File: src/rtl/cascade_counter_pkg.sv
// Shared types and helpers for the cascaded mod-N up/down counter.
// Provides default geometry, the clr/load/step priority encoder and a digit-slice macro.
`ifndef CASCADE_COUNTER_PKG_SV
`define CASCADE_COUNTER_PKG_SV

`define CC_DIGIT(vec, i, w) vec[(i)*(w) +: (w)]

package cascade_counter_pkg;

  localparam int STAGES_DEF  = 6;
  localparam int DIGIT_W_DEF = 4;
  localparam int MODULUS_DEF = 10;
  localparam int CNT_W       = STAGES_DEF * DIGIT_W_DEF;
  localparam int DIGIT_MAX   = MODULUS_DEF - 1;

  typedef enum logic [1:0] {
    OP_HOLD = 2'd0,
    OP_STEP = 2'd1,
    OP_LOAD = 2'd2,
    OP_CLR  = 2'd3
  } op_e;

  // clr beats load beats counting, whatever the other controls say
  function automatic op_e cc_op(input logic clr, input logic load, input logic step);
    if (clr)       return OP_CLR;
    else if (load) return OP_LOAD;
    else if (step) return OP_STEP;
    else           return OP_HOLD;
  endfunction

endpackage

`endif

File: src/rtl/cascade_counter_if.sv
// Control/status bundle between a lab top level and cascade_counter.
interface cascade_counter_if
  import cascade_counter_pkg::*;
#(
  parameter int STAGES  = STAGES_DEF,
  parameter int DIGIT_W = DIGIT_W_DEF
);

  localparam int W = STAGES * DIGIT_W;

  logic         clr;
  logic         load;
  logic [W-1:0] load_val;
  logic         en;
  logic         up;
  logic [W-1:0] count;
  logic         tc;
  logic         wrap_o;

  modport master (
    output clr, load, load_val, en, up,
    input  count, tc, wrap_o
  );

  modport slave (
    input  clr, load, load_val, en, up,
    output count, tc, wrap_o
  );

endinterface

File: src/rtl/cascade_counter_digit.sv
// One mod-MODULUS up/down digit of the cascade; steps when its carry/borrow-in is set.
// hold_i freezes stepping without disturbing tc_o, which lets the top saturate loop-free.
module counter_digit
  import cascade_counter_pkg::*;
#(
  parameter int DIGIT_W = 4,
  parameter int MODULUS = 10
) (
  input  logic               clk,
  input  logic               rst_n,
  input  logic               ci,
  input  logic               hold_i,
  input  logic               clr,
  input  logic               load,
  input  logic [DIGIT_W-1:0] load_val,
  input  logic               up,
  output logic [DIGIT_W-1:0] q,
  output logic               tc_o
);

  localparam logic [DIGIT_W-1:0] DMAX = DIGIT_W'(MODULUS - 1);
  localparam logic [DIGIT_W:0]   MODV = (DIGIT_W + 1)'(MODULUS);

  logic [DIGIT_W-1:0] q_q, q_d;
  logic               atTerm;

  assign atTerm = up ? (q_q == DMAX) : (q_q == '0);
  assign tc_o   = ci & atTerm;

  // Out-of-range load values collapse to zero so the digit never leaves 0..MODULUS-1
  always_comb begin
    q_d = q_q;
    case (cc_op(clr, load, ci & ~hold_i))
      OP_CLR:  q_d = '0;
      OP_LOAD: q_d = ({1'b0, load_val} >= MODV) ? '0 : load_val;
      OP_STEP: begin
        if (up) q_d = (q_q == DMAX) ? '0 : q_q + DIGIT_W'(1);
        else    q_d = (q_q == '0) ? DMAX : q_q - DIGIT_W'(1);
      end
      default: q_d = q_q;
    endcase
  end

  always_ff @(posedge clk or negedge rst_n) begin
    if (!rst_n) q_q <= '0;
    else        q_q <= q_d;
  end

  assign q = q_q;

endmodule

File: src/rtl/cascade_counter.sv
// STAGES-digit cascaded mod-MODULUS up/down counter with load, clear and full-wrap pulse.
// Define CASCADE_COUNTER_SATURATE_EN to make the counter stick at its end values instead of wrapping.
module cascade_counter
  import cascade_counter_pkg::*;
#(
  parameter int STAGES  = 6,
  parameter int DIGIT_W = 4,
  parameter int MODULUS = 10
) (
  input  logic             clk,
  input  logic             rst_n,
  cascade_counter_if.slave bus
);

  localparam int W = STAGES * DIGIT_W;

  logic [STAGES-1:0] ci;
  logic [STAGES-1:0] tcVec;
  logic [W-1:0]      countW;
  logic              hold;
  logic              wrap_q, wrap_d;

  // Each digit's terminal flag already includes its own carry-in, so chaining them
  // gives "all lower digits at terminal" for free.
  for (genvar i = 0; i < STAGES; i++) begin : g_digit
    if (i == 0) begin : g_first
      assign ci[i] = bus.en;
    end else begin : g_rest
      assign ci[i] = tcVec[i-1];
    end

    counter_digit #(
      .DIGIT_W (DIGIT_W),
      .MODULUS (MODULUS)
    ) u_digit (
      .clk      (clk),
      .rst_n    (rst_n),
      .ci       (ci[i]),
      .hold_i   (hold),
      .clr      (bus.clr),
      .load     (bus.load),
      .load_val (`CC_DIGIT(bus.load_val, i, DIGIT_W)),
      .up       (bus.up),
      .q        (`CC_DIGIT(countW, i, DIGIT_W)),
      .tc_o     (tcVec[i])
    );
  end

  assign bus.tc = &tcVec;

`ifdef CASCADE_COUNTER_SATURATE_EN
  assign hold   = bus.tc;
  assign wrap_d = 1'b0;
`else
  assign hold   = 1'b0;
  assign wrap_d = (cc_op(bus.clr, bus.load, bus.tc) == OP_STEP);
`endif

  always_ff @(posedge clk or negedge rst_n) begin
    if (!rst_n) wrap_q <= 1'b0;
    else        wrap_q <= wrap_d;
  end

  assign bus.count  = countW;
  assign bus.wrap_o = wrap_q;

endmodule

File: src/flat_wrapper.sv
// flat-port wrapper written by rule: the top's interface ports become plain ports
module cascade_counter_flat import cascade_counter_pkg::*;
#(
  parameter int STAGES  = 6,
  parameter int DIGIT_W = 4,
  parameter int MODULUS = 10
)
  (clk, rst_n, bus_clr, bus_load, bus_load_val, bus_en, bus_up, bus_count, bus_tc, bus_wrap_o);
  cascade_counter_if #(.STAGES(STAGES), .DIGIT_W(DIGIT_W)) bus_i ();
  input  logic clk;
  input  logic rst_n;
  input wire logic [$bits(bus_i.clr)-1:0] bus_clr;
  input wire logic [$bits(bus_i.load)-1:0] bus_load;
  input wire logic [$bits(bus_i.load_val)-1:0] bus_load_val;
  input wire logic [$bits(bus_i.en)-1:0] bus_en;
  input wire logic [$bits(bus_i.up)-1:0] bus_up;
  output wire logic [$bits(bus_i.count)-1:0] bus_count;
  output wire logic [$bits(bus_i.tc)-1:0] bus_tc;
  output wire logic [$bits(bus_i.wrap_o)-1:0] bus_wrap_o;
  assign bus_i.clr = bus_clr;
  assign bus_i.load = bus_load;
  assign bus_i.load_val = bus_load_val;
  assign bus_i.en = bus_en;
  assign bus_i.up = bus_up;
  assign bus_count = bus_i.count;
  assign bus_tc = bus_i.tc;
  assign bus_wrap_o = bus_i.wrap_o;
  cascade_counter #(.STAGES(STAGES), .DIGIT_W(DIGIT_W), .MODULUS(MODULUS)) u_core (.clk(clk), .rst_n(rst_n), .bus(bus_i));
endmodule
File: config.mk
export PLATFORM = asap7
export DESIGN_NAME = cascade_counter_flat
export DESIGN_NICKNAME = d
export VERILOG_FILES = /design/src/rtl/cascade_counter_pkg.sv /design/src/rtl/cascade_counter_if.sv /design/src/rtl/cascade_counter_digit.sv /design/src/rtl/cascade_counter.sv /design/src/flat_wrapper.sv
export SDC_FILE = /design/constraint.sdc
export NUM_CORES = 1
export LEC_CHECK = 0
export ABC_AREA = 1
export BUFFER_PORTS_ARGS = -buffer_cell BUFx2_ASAP7_75t_R
export CELL_PAD_IN_SITES_DETAIL_PLACEMENT = 1
export CELL_PAD_IN_SITES_GLOBAL_PLACEMENT = 1
export CORE_MARGIN = 1
export CORE_UTILIZATION = 48
export CORNER = BC
export DETAILED_ROUTE_END_ITERATION = 12
export MAX_ROUTING_LAYER = M5
export PLACE_DENSITY = 0.92
export SYNTH_ARGS = -nofsm -noshare
export SYNTH_HDL_FRONTEND = slang
export SYNTH_SLANG_ARGS = --single-unit
File: constraint.sdc
# times in ps, capacitances in fF
create_clock -name clk -period 347 [get_ports clk]
set_clock_uncertainty 15 [all_clocks]
set_input_delay 69.4 -clock clk [delete_from_list [all_inputs] [get_ports clk]]
set_output_delay 69.4 -clock clk [all_outputs]
set_load 10 [all_outputs]
; After elaboration in Yosys (flattened, before gate mapping)
; Cells that the tools add are included.
[classes]
add_sub_neg = 12
multipliers = 0
div_mod_pow = 0
magnitude_cmp = 6
n_eq_ne = 25
shift = 0
muxes = 57
bitwise = 6
reduce_logical = 13
[ops]
columns = operator, n
row1 = $mux 4, 24
row2 = $pmux 4 s3, 6
row3 = $mux 2, 14
row4 = $add 4x1->4 const B, 6
row5 = $eq 2x2->1 const B, 12
row6 = $eq 4x4->1 const B, 6
row7 = $ge 4x4->1 const B, 6
row8 = $logic_not 4->1, 6
row9 = $sub 4x1->4 const B, 6
row10 = $reduce_bool 3->1, 6
row11 = $eq 2x1->1 const B, 7
row12 = $mux 1, 13
row13 = $and 1x1->1, 6
row14 = $reduce_and 6->1, 1
[totals]
regBits = 25
latch_bits = 0
ramBits = 0
mem_bits_ro = 0
input_bits = 30
output_inout_bits = 26
wordCells = 126
memories = 0

; Depth between registers and ports, before layout
; Gate-level depths: netlist of the first run.
[logic_depth]
depth_word = 13
mapped_depth = 10

; Hierarchy
; Synthesis of the first run repeated with hierarchy kept, for this count alone.
[hier_totals]
cells_unflattened = 414
area_unflattened_um2 = 47.400
[modules_own_cells]
columns = module, instances, cells_each, area_per_inst_um2
row1 = counter_digit, 6, 67, 7.654
row2 = cascade_counter, 1, 12, 1.473

; Worst setup path before layout of the first run
; No wires, ideal clock.
[synth_timing]
path_type = register to output
from = register u_core.g_digit[4].u_digit.q_q[0]
to = output port bus_tc
arrival_ps = 197.8
t_required_ps = 262.6
setup_slack_ps = 64.8
stages_incl_launch_ff = 8
path_buffers = 0
cell_sequence = DFFASRHQNx1 INVx1 AOI21x1 INVx2 NAND2x1 INVx1 NAND3x2 NOR2x2
[synth_via]
elab_chain_len = 5
word_cells_on_any_way = 6
[synth_rtl]
columns = element, line_no
row1 = from (decl), cascade_counter_digit.sv:24  ; logic [DIGIT_W-1:0] q_q, q_d;
row2 = from (signal assigned), cascade_counter_digit.sv:46  ; else q_q <= q_d;
row3 = $eq 4x4->1 / $logic_not 4->1 (equally long branches), cascade_counter_digit.sv:27  ; assign atTerm = up ? (q_q == DMAX) : (q_q == '0);
row4 = $mux 1 *, cascade_counter_digit.sv:27
row5 = $and 1x1->1 *, cascade_counter_digit.sv:28  ; assign tc_o = ci & atTerm;
row6 = $and 1x1->1, cascade_counter_digit.sv:28
row7 = $reduce_and 6->1 *, cascade_counter.sv:49  ; assign bus.tc = &tcVec;
row8 = to (decl), flat_wrapper.sv:18  ; output wire logic [$bits(bus_i.tc)-1:0] bus_tc;
; Every way passes the cells marked *; elsewhere a longest branch is shown, timed or not.

; Final worst setup path of the first run
[layout_timing]
from = register u_core.g_digit[0].u_digit.q_q[0]
to = output port bus_tc
[layout_via]
elab_chain_len = 9
word_cells_on_any_way = 10
[layout_rtl]
columns = element, line_no
row1 = from (decl), cascade_counter_digit.sv:24
row2 = from (signal assigned), cascade_counter_digit.sv:46
row3 = $eq 4x4->1 / $logic_not 4->1 (equally long branches), cascade_counter_digit.sv:27
row4 = $mux 1 *, cascade_counter_digit.sv:27
row5 = $and 1x1->1 *, cascade_counter_digit.sv:28
row6 = $and 1x1->1 (5 in a row), cascade_counter_digit.sv:28
row7 = $reduce_and 6->1 *, cascade_counter.sv:49
; Marked as above.

==> impl_metrics.env, run 1 <==
export IMPL_dieArea_um2=125
export IMPL_drtIter0Drc=42
export IMPL_area_growth_pct=17.2
export IMPL_dpl_cell_area_um2=46.5
export IMPL_rrSetupSlack_ps=115
export IMPL_final_cell_area_um2=47.3
export IMPL_cts_buffers=3
export IMPL_async_flop_share_pct=100
export IMPL_die_w_um=11.2
export IMPL_pwr_share_seq_pct=28.6
export IMPL_worst_setup_path_start_kind="flip-flop"
export IMPL_reg2reg_to="u_core.g_digit[4].u_digit.q[2]$_DFFE_PN0P_"
export IMPL_slew_violations=0
export IMPL_r2r_cells=7
export IMPL_coreArea_um2=81.3
export IMPL_drcViolationCount=0
export IMPL_syn_area_per_cell_um2=0.120
export IMPL_path_class="flip-flop to primary output"
export IMPL_via_count=3125
export IMPL_io_pins=56
export IMPL_crit_path_end="bus_tc"
export IMPL_start_util_pct=49.6
export IMPL_synth_commonest_cells="45 x INVx1, 42 x NOR2x1, 36 x NAND2x1"
export IMPL_grt_max_degree=26
export IMPL_fin_tns_setup_ps=0
export IMPL_ant_nets=0
export IMPL_setup_viol=0
export IMPL_nNetsFinal=448
export IMPL_ys_ff_latch=25
export IMPL_utilization_pct=58.2
export IMPL_synth_most_common_cell="INVx1"
export IMPL_synth_cell_types=39
export IMPL_ir_worst_vdd_uv=1850
export IMPL_comb_power_share_pct=56.5
export IMPL_ys_top_cells_by_area="DFFASRHQNx1 23%, NOR2x1 9.1%, NAND2x1 7.8%, OAI21x1 6.6%, AO21x1 5.4%"
export IMPL_synth_ff_type="DFFASRHQNx1"
export IMPL_hold_violations=0
export IMPL_die_height_um=11.2
export IMPL_clock_latency_ps=38
export IMPL_timing_fmax_mhz=2970
export IMPL_root_buffer="BUFx2"
export IMPL_powerDensity_nw_per_um2=7240
export IMPL_antenna_cells=0
export IMPL_switching_share_pct=51.1
export IMPL_startpoint="u_core.g_digit[0].u_digit.q[0]$_DFFE_PN0P_"
export IMPL_status="complete, no violations"
export IMPL_tightest_slew_ps=109
export IMPL_yosys_warnings=1
export IMPL_clk_pin_slew_ps=34
export IMPL_slew_headroom_pct=65.8
export IMPL_grt_pass1_vias=3159
export IMPL_io_buffers=55
export IMPL_path_max_fanout=5
export IMPL_cell_internal_pwr_mw=0.167
export IMPL_overflow=0
export IMPL_seq_area_frac_synth_pct=23.5
export IMPL_grt_first_pass_wirelength_um=1460
export IMPL_crit_arrival_ps=252
export IMPL_cp_slowest_cell="DFFASRHQNx1"
export IMPL_fin_crit_sh_pct=97.1
export IMPL_finalCriticalPeriod_ps=337
export IMPL_endpoint_kind="primary output"
export IMPL_htree_levels=1
export IMPL_routed_via_density=6.47
export IMPL_crit_required_ps=263
export IMPL_synth_area_leader_cell="DFFASRHQNx1"
export IMPL_place_inst=474
export IMPL_worst_hold_slack_ps=23.0
export IMPL_fill_cells=664
export IMPL_max_stage_delay_ps=60
export IMPL_grt_usage_pct=11.6
export IMPL_cpMostUsedCell="NAND3x2"
export IMPL_wl_um=898
export IMPL_synth_top_cell_area_share_pct=23.5
export IMPL_power_frac_clock_pct=14.9
export IMPL_path_cells="NAND2x1 -> OAI21x1 -> NAND3x2 -> NOR3x2 -> NAND3x2 -> NOR2x2 -> BUFx2"
export IMPL_dr_pass1_iters=3
export IMPL_hold_path_class="primary input to asynchronous set/reset pin"
export IMPL_syn_area_um2=40.4
export IMPL_p_leak_nw=25.9
export IMPL_layout_drive_gt1_share_pct=32.4
export IMPL_gp_congestion=0.630
export IMPL_dp_hpwl_um=735
export IMPL_synth_cells=337
export IMPL_hold_buffers=0
export IMPL_row_count=33
export IMPL_clock_sinks=25
export IMPL_ctsLongestPathBuffers=2
export IMPL_netSwitchingPower_mw=0.175
export IMPL_stdcell_count=483
export IMPL_r2r_start="u_core.g_digit[2].u_digit.q[0]$_DFFE_PN0P_"
export IMPL_wl_per_cell_um=1.86
export IMPL_cts_tree="done"
export IMPL_drv_cap=0
-- placed cells by master (no fill, tap or decap), types with 10 or more instances in the layout --
cell	n
DFFASRHQNx1	25
XOR2x2	12
NOR2x1	42
AO21x1	25
BUFx2	59
INVx1	45
OA21x2	10
OAI21x1	23
AOI21x1	18
NAND2x1	36
AND3x1	19
TIEHIx1	25
-- how the worst min path moves through the flow --
stage	start	endpoint	slack, ps	cells after the start
2_1_floorplan	u_core.g_digit[3].u_digit.q[3]$_DFFE_PN0P_	u_core.g_digit[3].u_digit.q[3]$_DFFE_PN0P_	28	1
5_1_grt	rst_n	u_core.g_digit[5].u_digit.q[0]$_DFFE_PN0P_	24	1
6_report	rst_n	u_core.g_digit[5].u_digit.q[1]$_DFFE_PN0P_	23	1
3_5_place_dp	u_core.g_digit[3].u_digit.q[3]$_DFFE_PN0P_	u_core.g_digit[3].u_digit.q[3]$_DFFE_PN0P_	30	1
3_3_place_gp	u_core.g_digit[3].u_digit.q[3]$_DFFE_PN0P_	u_core.g_digit[3].u_digit.q[3]$_DFFE_PN0P_	30	1
4_1_cts	rst_n	u_core.g_digit[5].u_digit.q[0]$_DFFE_PN0P_	23	1
-- metrics by stage --
stage	total power, mW	setup slack [ps]
floorplan	0.260	64.8
global placement	0.288	34.3
detailed placement	0.290	31.4
CTS	0.341	0.801
global route	0.356	-0.802
finish	0.342	10.1
-- worst max-delay path: cells and delay by family, from the launching register on --
kind | cells | cell delay [ps]
simple gates | 5 | 107
buf+inv | 1 | 27
compound gates | 1 | 17
flops | 1 | 60
-- power by group through the flow --
| stage | logic, mW | clock network, mW | registers, mW |
|---|---|---|---|
| 2_1_floorplan | 0.165 | 0 | 0.0950 |
| 3_3_place_gp | 0.187 | 0 | 0.101 |
| 3_5_place_dp | 0.189 | 0 | 0.102 |
| 4_1_cts | 0.189 | 0.0525 | 0.0992 |
| 5_1_grt | 0.201 | 0.0560 | 0.0988 |
| 6_report | 0.193 | 0.0512 | 0.0977 |
-- sequential cells by signal, summed over array words and instances, names as in the netlist --
| signal | count |
|---|---|
| u_core.g_digit.u_digit.q | 24 |
| u_core.bus.wrap_o | 1 |
-- area by class of cell --
type,count,area [um2],area share [%]
Multi-Input combinational cell,242,26.8,56.5
Inverter,57,2.80,5.92
Timing Repair Buffer,64,4.97,10.5
Tie cell,25,1.09,2.31
Clock buffer,4,0.292,0.616
Tap cell,66,1.92,4.07
Sequential cell,25,9.48,20.0
-- per-layer routing --
metal  part of all wire, %  wire (um)  global-route usage [%]  vias up
M7                       0          0                       -        -
M1                       -          -                       -     1232
M2                      38        345                    20.0     1727
M4                     6.3         57                    1.92       34
M5                     2.9         26                    1.69        0
M3                      52        468                    19.5      132
M6                       0          0                       -        0
-- logic make-up (layout without fill, tap and decap cells) --
family	after synthesis	in the layout	synth area share [%]
and+or+nand+nor	135	135	35.3
AOI/OAI and AO/OA	95	95	26.2
buffers and inverters	69	125	10.1
DFF	25	25	23.5
xor gates and xnor gates	12	12	4.77
other	1	25	0.108
-- repair_timing --
action                                  CTS  global route
endpoints found under the setup margin    0             1
resized for setup                         0             0
setup buffers                             0             5
Power figures use the tool's default switching activity.
==> inputs of run 2 (changes only) <==
--- a/config.mk
+++ b/config.mk
@@ -10,11 +10,13 @@
 export CELL_PAD_IN_SITES_DETAIL_PLACEMENT = 1
 export CELL_PAD_IN_SITES_GLOBAL_PLACEMENT = 1
 export CORE_MARGIN = 1
-export CORE_UTILIZATION = 48
+export CORE_UTILIZATION = 30
 export CORNER = BC
 export DETAILED_ROUTE_END_ITERATION = 12
 export MAX_ROUTING_LAYER = M5
-export PLACE_DENSITY = 0.92
+export PLACE_DENSITY = 0.64
 export SYNTH_ARGS = -nofsm -noshare
 export SYNTH_HDL_FRONTEND = slang
+export SYNTH_HIERARCHICAL = 1
+export SYNTH_MINIMUM_KEEP_SIZE = 0
 export SYNTH_SLANG_ARGS = --single-unit
==> run 2 against run 1 <==
The run now ends with setup timing unresolved. Wire length grew 10%. Via count rose by 11%. Synthesized cell count is 23% higher. Largest cell class unchanged.
==> impl_metrics.env, run 2 <==
export IMPL_status="finished, violations left"
export IMPL_violations="setup timing"
export IMPL_layout_drive_gt1_share_pct=41.3
export IMPL_grt_max_degree=26
export IMPL_routed_via_density=5.68
export IMPL_io_pins=56
export IMPL_clk_pin_slew_ps=23
export IMPL_gp_congestion=0.579
export IMPL_ant_nets=0
export IMPL_grt_setup_unrepaired="true"
export IMPL_wl_m3_um=509
export IMPL_fin_crit_sh_pct=124
export IMPL_drtIter0Drc=24
export IMPL_grt_pass1_vias=3731
export IMPL_ys_top_cells_by_area="DFFASRHQNx1 20%, AOI21x1 10%, OAI21x1 8.9%, NAND2x2 8.3%, NOR2x1 7.8%"
export IMPL_die_w_um=14.6
export IMPL_endpoint_kind="primary output"
export IMPL_dr_pass1_iters=3
export IMPL_hold_path_class="primary input to flip-flop"
export IMPL_finalCriticalPeriod_ps=429
export IMPL_overflow=0
export IMPL_grt_first_pass_wirelength_um=1670
export IMPL_synth_cells=414
export IMPL_root_buffer="BUFx4"
export IMPL_timing_fmax_mhz=2330
export IMPL_hold_buffers=0
export IMPL_setup_ws_ps=-81.8
export IMPL_async_flop_share_pct=100
export IMPL_path_max_fanout=2
export IMPL_synth_ff_type="DFFASRHQNx1"
export IMPL_grt_usage_pct=7.80
export IMPL_cp_slowest_cell="DFFASRHQNx1"
export IMPL_via_count=3454
export IMPL_ir_worst_vdd_uv=1620
export IMPL_largest_reg_flops=24
export IMPL_slew_headroom_pct=72.6
export IMPL_place_ws_ps=-57.6
export IMPL_syn_area_per_cell_um2=0.114
export IMPL_utilization_pct=36.5
export IMPL_die_height_um=14.6
export IMPL_crit_arrival_ps=344
export IMPL_ys_ff_latch=25
export IMPL_final_cell_mix="61 x INVx1, 55 x BUFx2, 43 x BUFx3"
export IMPL_wl_per_cell_um=1.63
export IMPL_crit_required_ps=263
export IMPL_clock_sinks=25
export IMPL_coreArea_um2=156
export IMPL_htree_levels=1
export IMPL_worst_setup_path_start_kind="flip-flop"
export IMPL_syn_area_um2=47.4
export IMPL_dp_hpwl_um=851
export IMPL_synth_cell_types=26
export IMPL_wl_m2_um=419
export IMPL_setup_viol=1
export IMPL_clock_latency_ps=42
export IMPL_path_cells="AND2x2 -> NAND2x2 -> NAND2x2 -> OA211x2 -> OA211x2 -> OA211x2 -> OA211x2 -> OA211x2 -> OA211x2 -> NAND2x2 -> NOR2x2 -> NAND2x2 -> INVx4 -> BUFx6f"
export IMPL_ctsLongestPathBuffers=2
export IMPL_cts_buffers=3
export IMPL_seq_area_frac_synth_pct=20.0
export IMPL_cts_tree="done"
export IMPL_hold_violations=0
export IMPL_nNetsFinal=547
export IMPL_drcViolationCount=0
export IMPL_io_buffers=55
export IMPL_slew_violations=0
export IMPL_tightest_slew_ps=87.8
export IMPL_p_leak_nw=31.9
export IMPL_final_common_cell="INVx1"
export IMPL_drv_cap=0
export IMPL_synth_most_common_cell="INVx1"
export IMPL_wl_um=989
export IMPL_row_count=46
export IMPL_synth_top_cell_area_share_pct=20.0
export IMPL_area_growth_pct=19.8
export IMPL_yosys_warnings=39
export IMPL_max_stage_delay_ps=45
export IMPL_cpMostUsedCell="OA211x2"
export IMPL_powerDensity_nw_per_um2=6880
export IMPL_dieArea_um2=212
export IMPL_synth_commonest_cells="61 x INVx1, 42 x AOI21x1, 42 x NOR2x1"
export IMPL_path_class="flip-flop to primary output"
export IMPL_synth_area_leader_cell="DFFASRHQNx1"
export IMPL_antenna_cells=0
export IMPL_start_util_pct=30.5
export IMPL_m4_length_um=40
-- run 2: changes by cell type after synthesis, moves of 8 or more --
cell,delta
NAND2x1,-18
AOI21x1,+24
BUFx6f,+9
AO21x1,-19
OAI21x1,+13
INVx1,+16
NAND2x2,+20
INVx3,+9
NOR2x2,+9
OA21x2,+8
-- run 2: path summary, 6_finish.rpt --
check | from | end | slack, ps | depth (start not counted)
worst min-delay path | bus_load_val[0] | u_core/g_digit[0].u_digit/q[0]$_DFFE_PN0P_ | 20 | 3
min in group asynchronous | rst_n | u_core/g_digit[5].u_digit/q[3]$_DFFE_PN0P_ | 22 | 1
max in group asynchronous | rst_n | u_core/g_digit[2].u_digit/q[1]$_DFFE_PN0P_ | 275 | 1
worst max register to register | u_core/g_digit[0].u_digit/q[2]$_DFFE_PN0P_ | u_core/g_digit[5].u_digit/q[0]$_DFFE_PN0P_ | 18 | 12
worst min register to register | u_core/g_digit[0].u_digit/q[0]$_DFFE_PN0P_ | u_core/g_digit[0].u_digit/q[0]$_DFFE_PN0P_ | 43 | 2
worst max-delay path | u_core/g_digit[0].u_digit/q[2]$_DFFE_PN0P_ | bus_tc | -82 | 14
-- run 2: kinds of logic after synthesis --
kind of cell	Yosys count	share of synthesized area, %
DFF	25	20.0
other	8	0.738
and+or+nand+nor	151	34.9
AOI/OAI and AO/OA	114	27.5
xor gates and xnor gates	6	2.03
buffers and inverters	110	14.8
-- run 2: layout make-up --
cell class | count | area, um2
fill | 1021 | 98.8
timing repair buffer | 99 | 7.99
tap | 92 | 2.68
multi-input combinational | 271 | 30.6
tie | 31 | 1.36
clock buffer | 4 | 0.379
inverter | 86 | 4.36
sequential | 25 | 9.48
-- run 2: report_power, final --
group	total, mW	internal [mW]	switching (mW)	leakage, nW
logic	0.236	0.0835	0.153	28.9
registers	0.0959	0.0879	0.00805	2.75
clock network	0.0588	0.0246	0.0341	0.272
-- run 2: stage by stage --
| stage | std cells | power, mW | instance area, um2 | hold WS, ps | TNS, ps |
|---|---|---|---|---|---|
| 2_1_floorplan | 437 | 0.293 | 48.5 | 36.5 | -163 |
| 6_report | 608 | 0.391 | 56.8 | 20.3 | -81.8 |
| 3_5_place_dp | 601 | 0.334 | 56.0 | 44.7 | -57.6 |
| 4_1_cts | 607 | 0.396 | 56.7 | 20.1 | -82.3 |
| 5_1_grt | 608 | 0.409 | 56.8 | 19.0 | -91.3 |
| 3_3_place_gp | 601 | 0.332 | 56.0 | 43.7 | -56.1 |
-- run 2: worst max-delay path, delay by kind of cell (launching register included) --
family	cells	cell delay, ps
and+or+nand+nor	6	71
AOI/OAI and AO/OA	6	163
buffers and inverters	2	20
DFF	1	45
-- run 2: timing repair --
action | 4_1_cts | 5_1_grt
cloned | 0 | 0
gates resized for setup | 4 | 0
pin swaps | 4 | 0
setup buffers | 2 | 1
endpoints found under the setup margin | 1 | 1
-- run 2: routing by layer --
metal | vias to the layer above | GRT usage (%) | share of wire [%]
M5 | 0 | 0.877 | 2.0
M6 | 0 | - | 0
M3 | 105 | 13.3 | 51
M7 | - | - | 0
M2 | 1860 | 13.3 | 42
M4 | 25 | 1.27 | 4.0
M1 | 1464 | - | -
==> inputs of run 3 (changes only) <==
--- a/config.mk
+++ b/config.mk
@@ -12,6 +12,7 @@
 export CORE_MARGIN = 1
 export CORE_UTILIZATION = 30
 export CORNER = BC
+export CTS_BUF_LIST = BUFx16f_ASAP7_75t_R
 export DETAILED_ROUTE_END_ITERATION = 12
 export MAX_ROUTING_LAYER = M5
 export PLACE_DENSITY = 0.64
==> constraint.sdc (replaced) <==
# times in ps, capacitances in fF
create_clock -name clk -period 430 [get_ports clk]
set_clock_uncertainty 15 [all_clocks]
set_input_delay 86 -clock clk [delete_from_list [all_inputs] [get_ports clk]]
set_output_delay 86 -clock clk [all_outputs]
set_load 10 [all_outputs]
==> run 3 against run 2 <==
Critical path type unchanged. Power shrank 7.3%. Global-route usage grew 0.30 points. Sequential power shrank 12%. First-iteration DRC count grew 67%. Critical path depth is the same. The flow still finishes with violations (setup timing). Utilization shrank 0.73 points. Critical endpoint unchanged.
==> impl_metrics.env, run 3 (same netlist as run 2, synthesis figures left out) <==
export IMPL_status="finished, violations left"
export IMPL_violations="setup timing"
export IMPL_final_cell_area_um2=55.7
export IMPL_drv_cap=0
export IMPL_reg2reg_to="u_core/g_digit[5].u_digit/q[3]$_DFFE_PN0P_"
export IMPL_finalCriticalPeriod_ps=434
export IMPL_dpl_cell_area_um2=54.5
export IMPL_die_w_um=14.6
export IMPL_io_pins=56
export IMPL_wl_m3_um=519
export IMPL_hold_buffers=0
export IMPL_largest_reg_flops=24
export IMPL_max_stage_delay_ps=42
export IMPL_htree_levels=1
export IMPL_worst_setup_path_start_kind="flip-flop"
export IMPL_hold_violations=0
export IMPL_clock_sinks=25
export IMPL_io_buffers=55
export IMPL_grt_usage_pct=8.10
export IMPL_crit_required_ps=329
export IMPL_grt_pass1_vias=3619
export IMPL_hold_path_depth=2
export IMPL_cp_slowest_cell="DFFASRHQNx1"
export IMPL_dp_hpwl_um=869
export IMPL_overflow=0
export IMPL_path_class="flip-flop to primary output"
export IMPL_row_count=46
export IMPL_routed_via_density=5.76
export IMPL_grt_max_degree=29
export IMPL_layout_drive_gt1_share_pct=38.9
export IMPL_drtIter0Drc=40
export IMPL_coreArea_um2=156
export IMPL_fin_crit_sh_pct=101
export IMPL_rrSetupSlack_ps=98
export IMPL_die_height_um=14.6
export IMPL_cpMostUsedCell="OA211x2"
export IMPL_clk_pin_slew_ps=10
export IMPL_dieArea_um2=212
export IMPL_p_leak_nw=30.8
export IMPL_setup_viol=1
export IMPL_cts_buffers=3
export IMPL_fill_cells=1021
export IMPL_timing_fmax_mhz=2300
export IMPL_tightest_slew_ps=93.3
export IMPL_utilization_pct=35.8
export IMPL_crit_arrival_ps=333
export IMPL_path_cells="AND2x2 -> NAND2x2 -> NAND2x2 -> OA211x2 -> OA211x2 -> OA211x2 -> OA211x2 -> OA211x2 -> OA211x2 -> NAND2x2 -> NOR2x2 -> NAND2x2 -> INVx4 -> BUFx6f"
export IMPL_hold_path_class="flip-flop to flip-flop"
export IMPL_wl_m2_um=426
export IMPL_place_ws_ps=-10.1
export IMPL_r2r_start="u_core/g_digit[0].u_digit/q[2]$_DFFE_PN0P_"
export IMPL_dr_pass1_iters=4
export IMPL_powerDensity_nw_per_um2=6510
export IMPL_setup_ws_ps=-4.11
export IMPL_wl_per_cell_um=1.73
export IMPL_slew_headroom_pct=70.9
export IMPL_m4_length_um=64
export IMPL_nNetsFinal=527
export IMPL_grt_setup_unrepaired="true"
export IMPL_clock_latency_ps=30
export IMPL_final_cell_mix="61 x INVx1, 54 x BUFx2, 42 x NOR2x1, 42 x AOI21x1, 36 x OAI21x1"
export IMPL_r2r_cells=13
export IMPL_drcViolationCount=0
export IMPL_via_count=3386
export IMPL_start_util_pct=30.5
export IMPL_final_common_cell="INVx1"
export IMPL_endpoint_kind="primary output"
export IMPL_grt_first_pass_wirelength_um=1710
export IMPL_worst_hold_slack_ps=39.7
export IMPL_gp_congestion=0.582
export IMPL_wl_um=1020
export IMPL_ir_worst_vdd_uv=2230
export IMPL_slew_violations=0
export IMPL_min_to="u_core/g_digit[3].u_digit/q[0]$_DFFE_PN0P_"
export IMPL_root_buffer="BUFx16f"
export IMPL_ctsLongestPathBuffers=2
export IMPL_cts_tree="done"
export IMPL_area_growth_pct=17.4
export IMPL_path_max_fanout=2
export IMPL_hold_start="u_core/g_digit[3].u_digit/q[0]$_DFFE_PN0P_"
export IMPL_antenna_cells=0
export IMPL_ant_nets=0
==> run 3: changes by cell type in the layout (fill, tap and decap cells not counted) <==
cell	before	now
BUFx3	43	23
BUFx16f	0	3
BUFx4	3	0
INVx2	11	13
BUFx2	55	54
INVx4	2	1
==> run 3: worst max-delay path by stage <==
stage                                                     from  endpoint  cells past startpoint
floorplan           u_core/g_digit[0].u_digit/q[1]$_DFFE_PN0P_    bus_tc                     13
global placement                                        bus_up    bus_tc                     13
detailed placement                                      bus_up    bus_tc                     13
CTS                 u_core/g_digit[0].u_digit/q[1]$_DFFE_PN0P_    bus_tc                     14
global route        u_core/g_digit[0].u_digit/q[2]$_DFFE_PN0P_    bus_tc                     14
finish              u_core/g_digit[0].u_digit/q[2]$_DFFE_PN0P_    bus_tc                     14
==> run 3: stage by stage <==
stage	instances	power [mW]	TNS [ps]
5_1_grt	588	0.376	-14.4
2_1_floorplan	437	0.237	-22.5
3_5_place_dp	583	0.263	-10.1
3_3_place_gp	583	0.261	-8.64
6_report	588	0.362	-4.11
4_1_cts	588	0.365	-6.34
==> run 3: critical path, delay by kind of cell (launching register included) <==
kind / cells / cell delay [ps]
AO/OA/AOI/OAI: 6 / 166
AND/OR/NAND/NOR: 6 / 71
flip-flops: 1 / 42
buffers and inverters: 2 / 20
==> run 3: power by group <==
group	total [mW]	switching, mW	internal (mW)
Sequential	0.0843	0.0126	0.0717
Clock	0.102	0.0369	0.0646
Combinational	0.176	0.116	0.0604
==> run 3: layout make-up <==
type	count	area [um2]	share of cell area [%]
Tie cell	31	1.36	2.44
Clock buffer	3	0.962	1.73
Sequential cell	25	9.48	17.0
Clock inverter	1	0.0583	0.105
Multi-Input combinational cell	271	30.6	54.9
Tap cell	92	2.68	4.82
Timing Repair Buffer	79	6.24	11.2
Inverter	86	4.33	7.78
==> run 3: metal layers <==
layer / global-route usage [%] / share of wire (%) / vias up
M7: - / 0 / -
M6: - / 0 / 0
M5: 0.663 / 0.88 / 0
M4: 2.26 / 6.3 / 15
M3: 13.3 / 51 / 100
M2: 13.8 / 42 / 1847
M1: - / - / 1424
==> run 3: timing repair <==
item | 4_1_cts | 5_1_grt
cloned | 0 | 0
endpoints found under the setup margin | 1 | 1
pin swaps | 3 | 4
setup buffers | 1 | 0
hold endpoints to repair | 0 | 0
resized for setup | 3 | 0
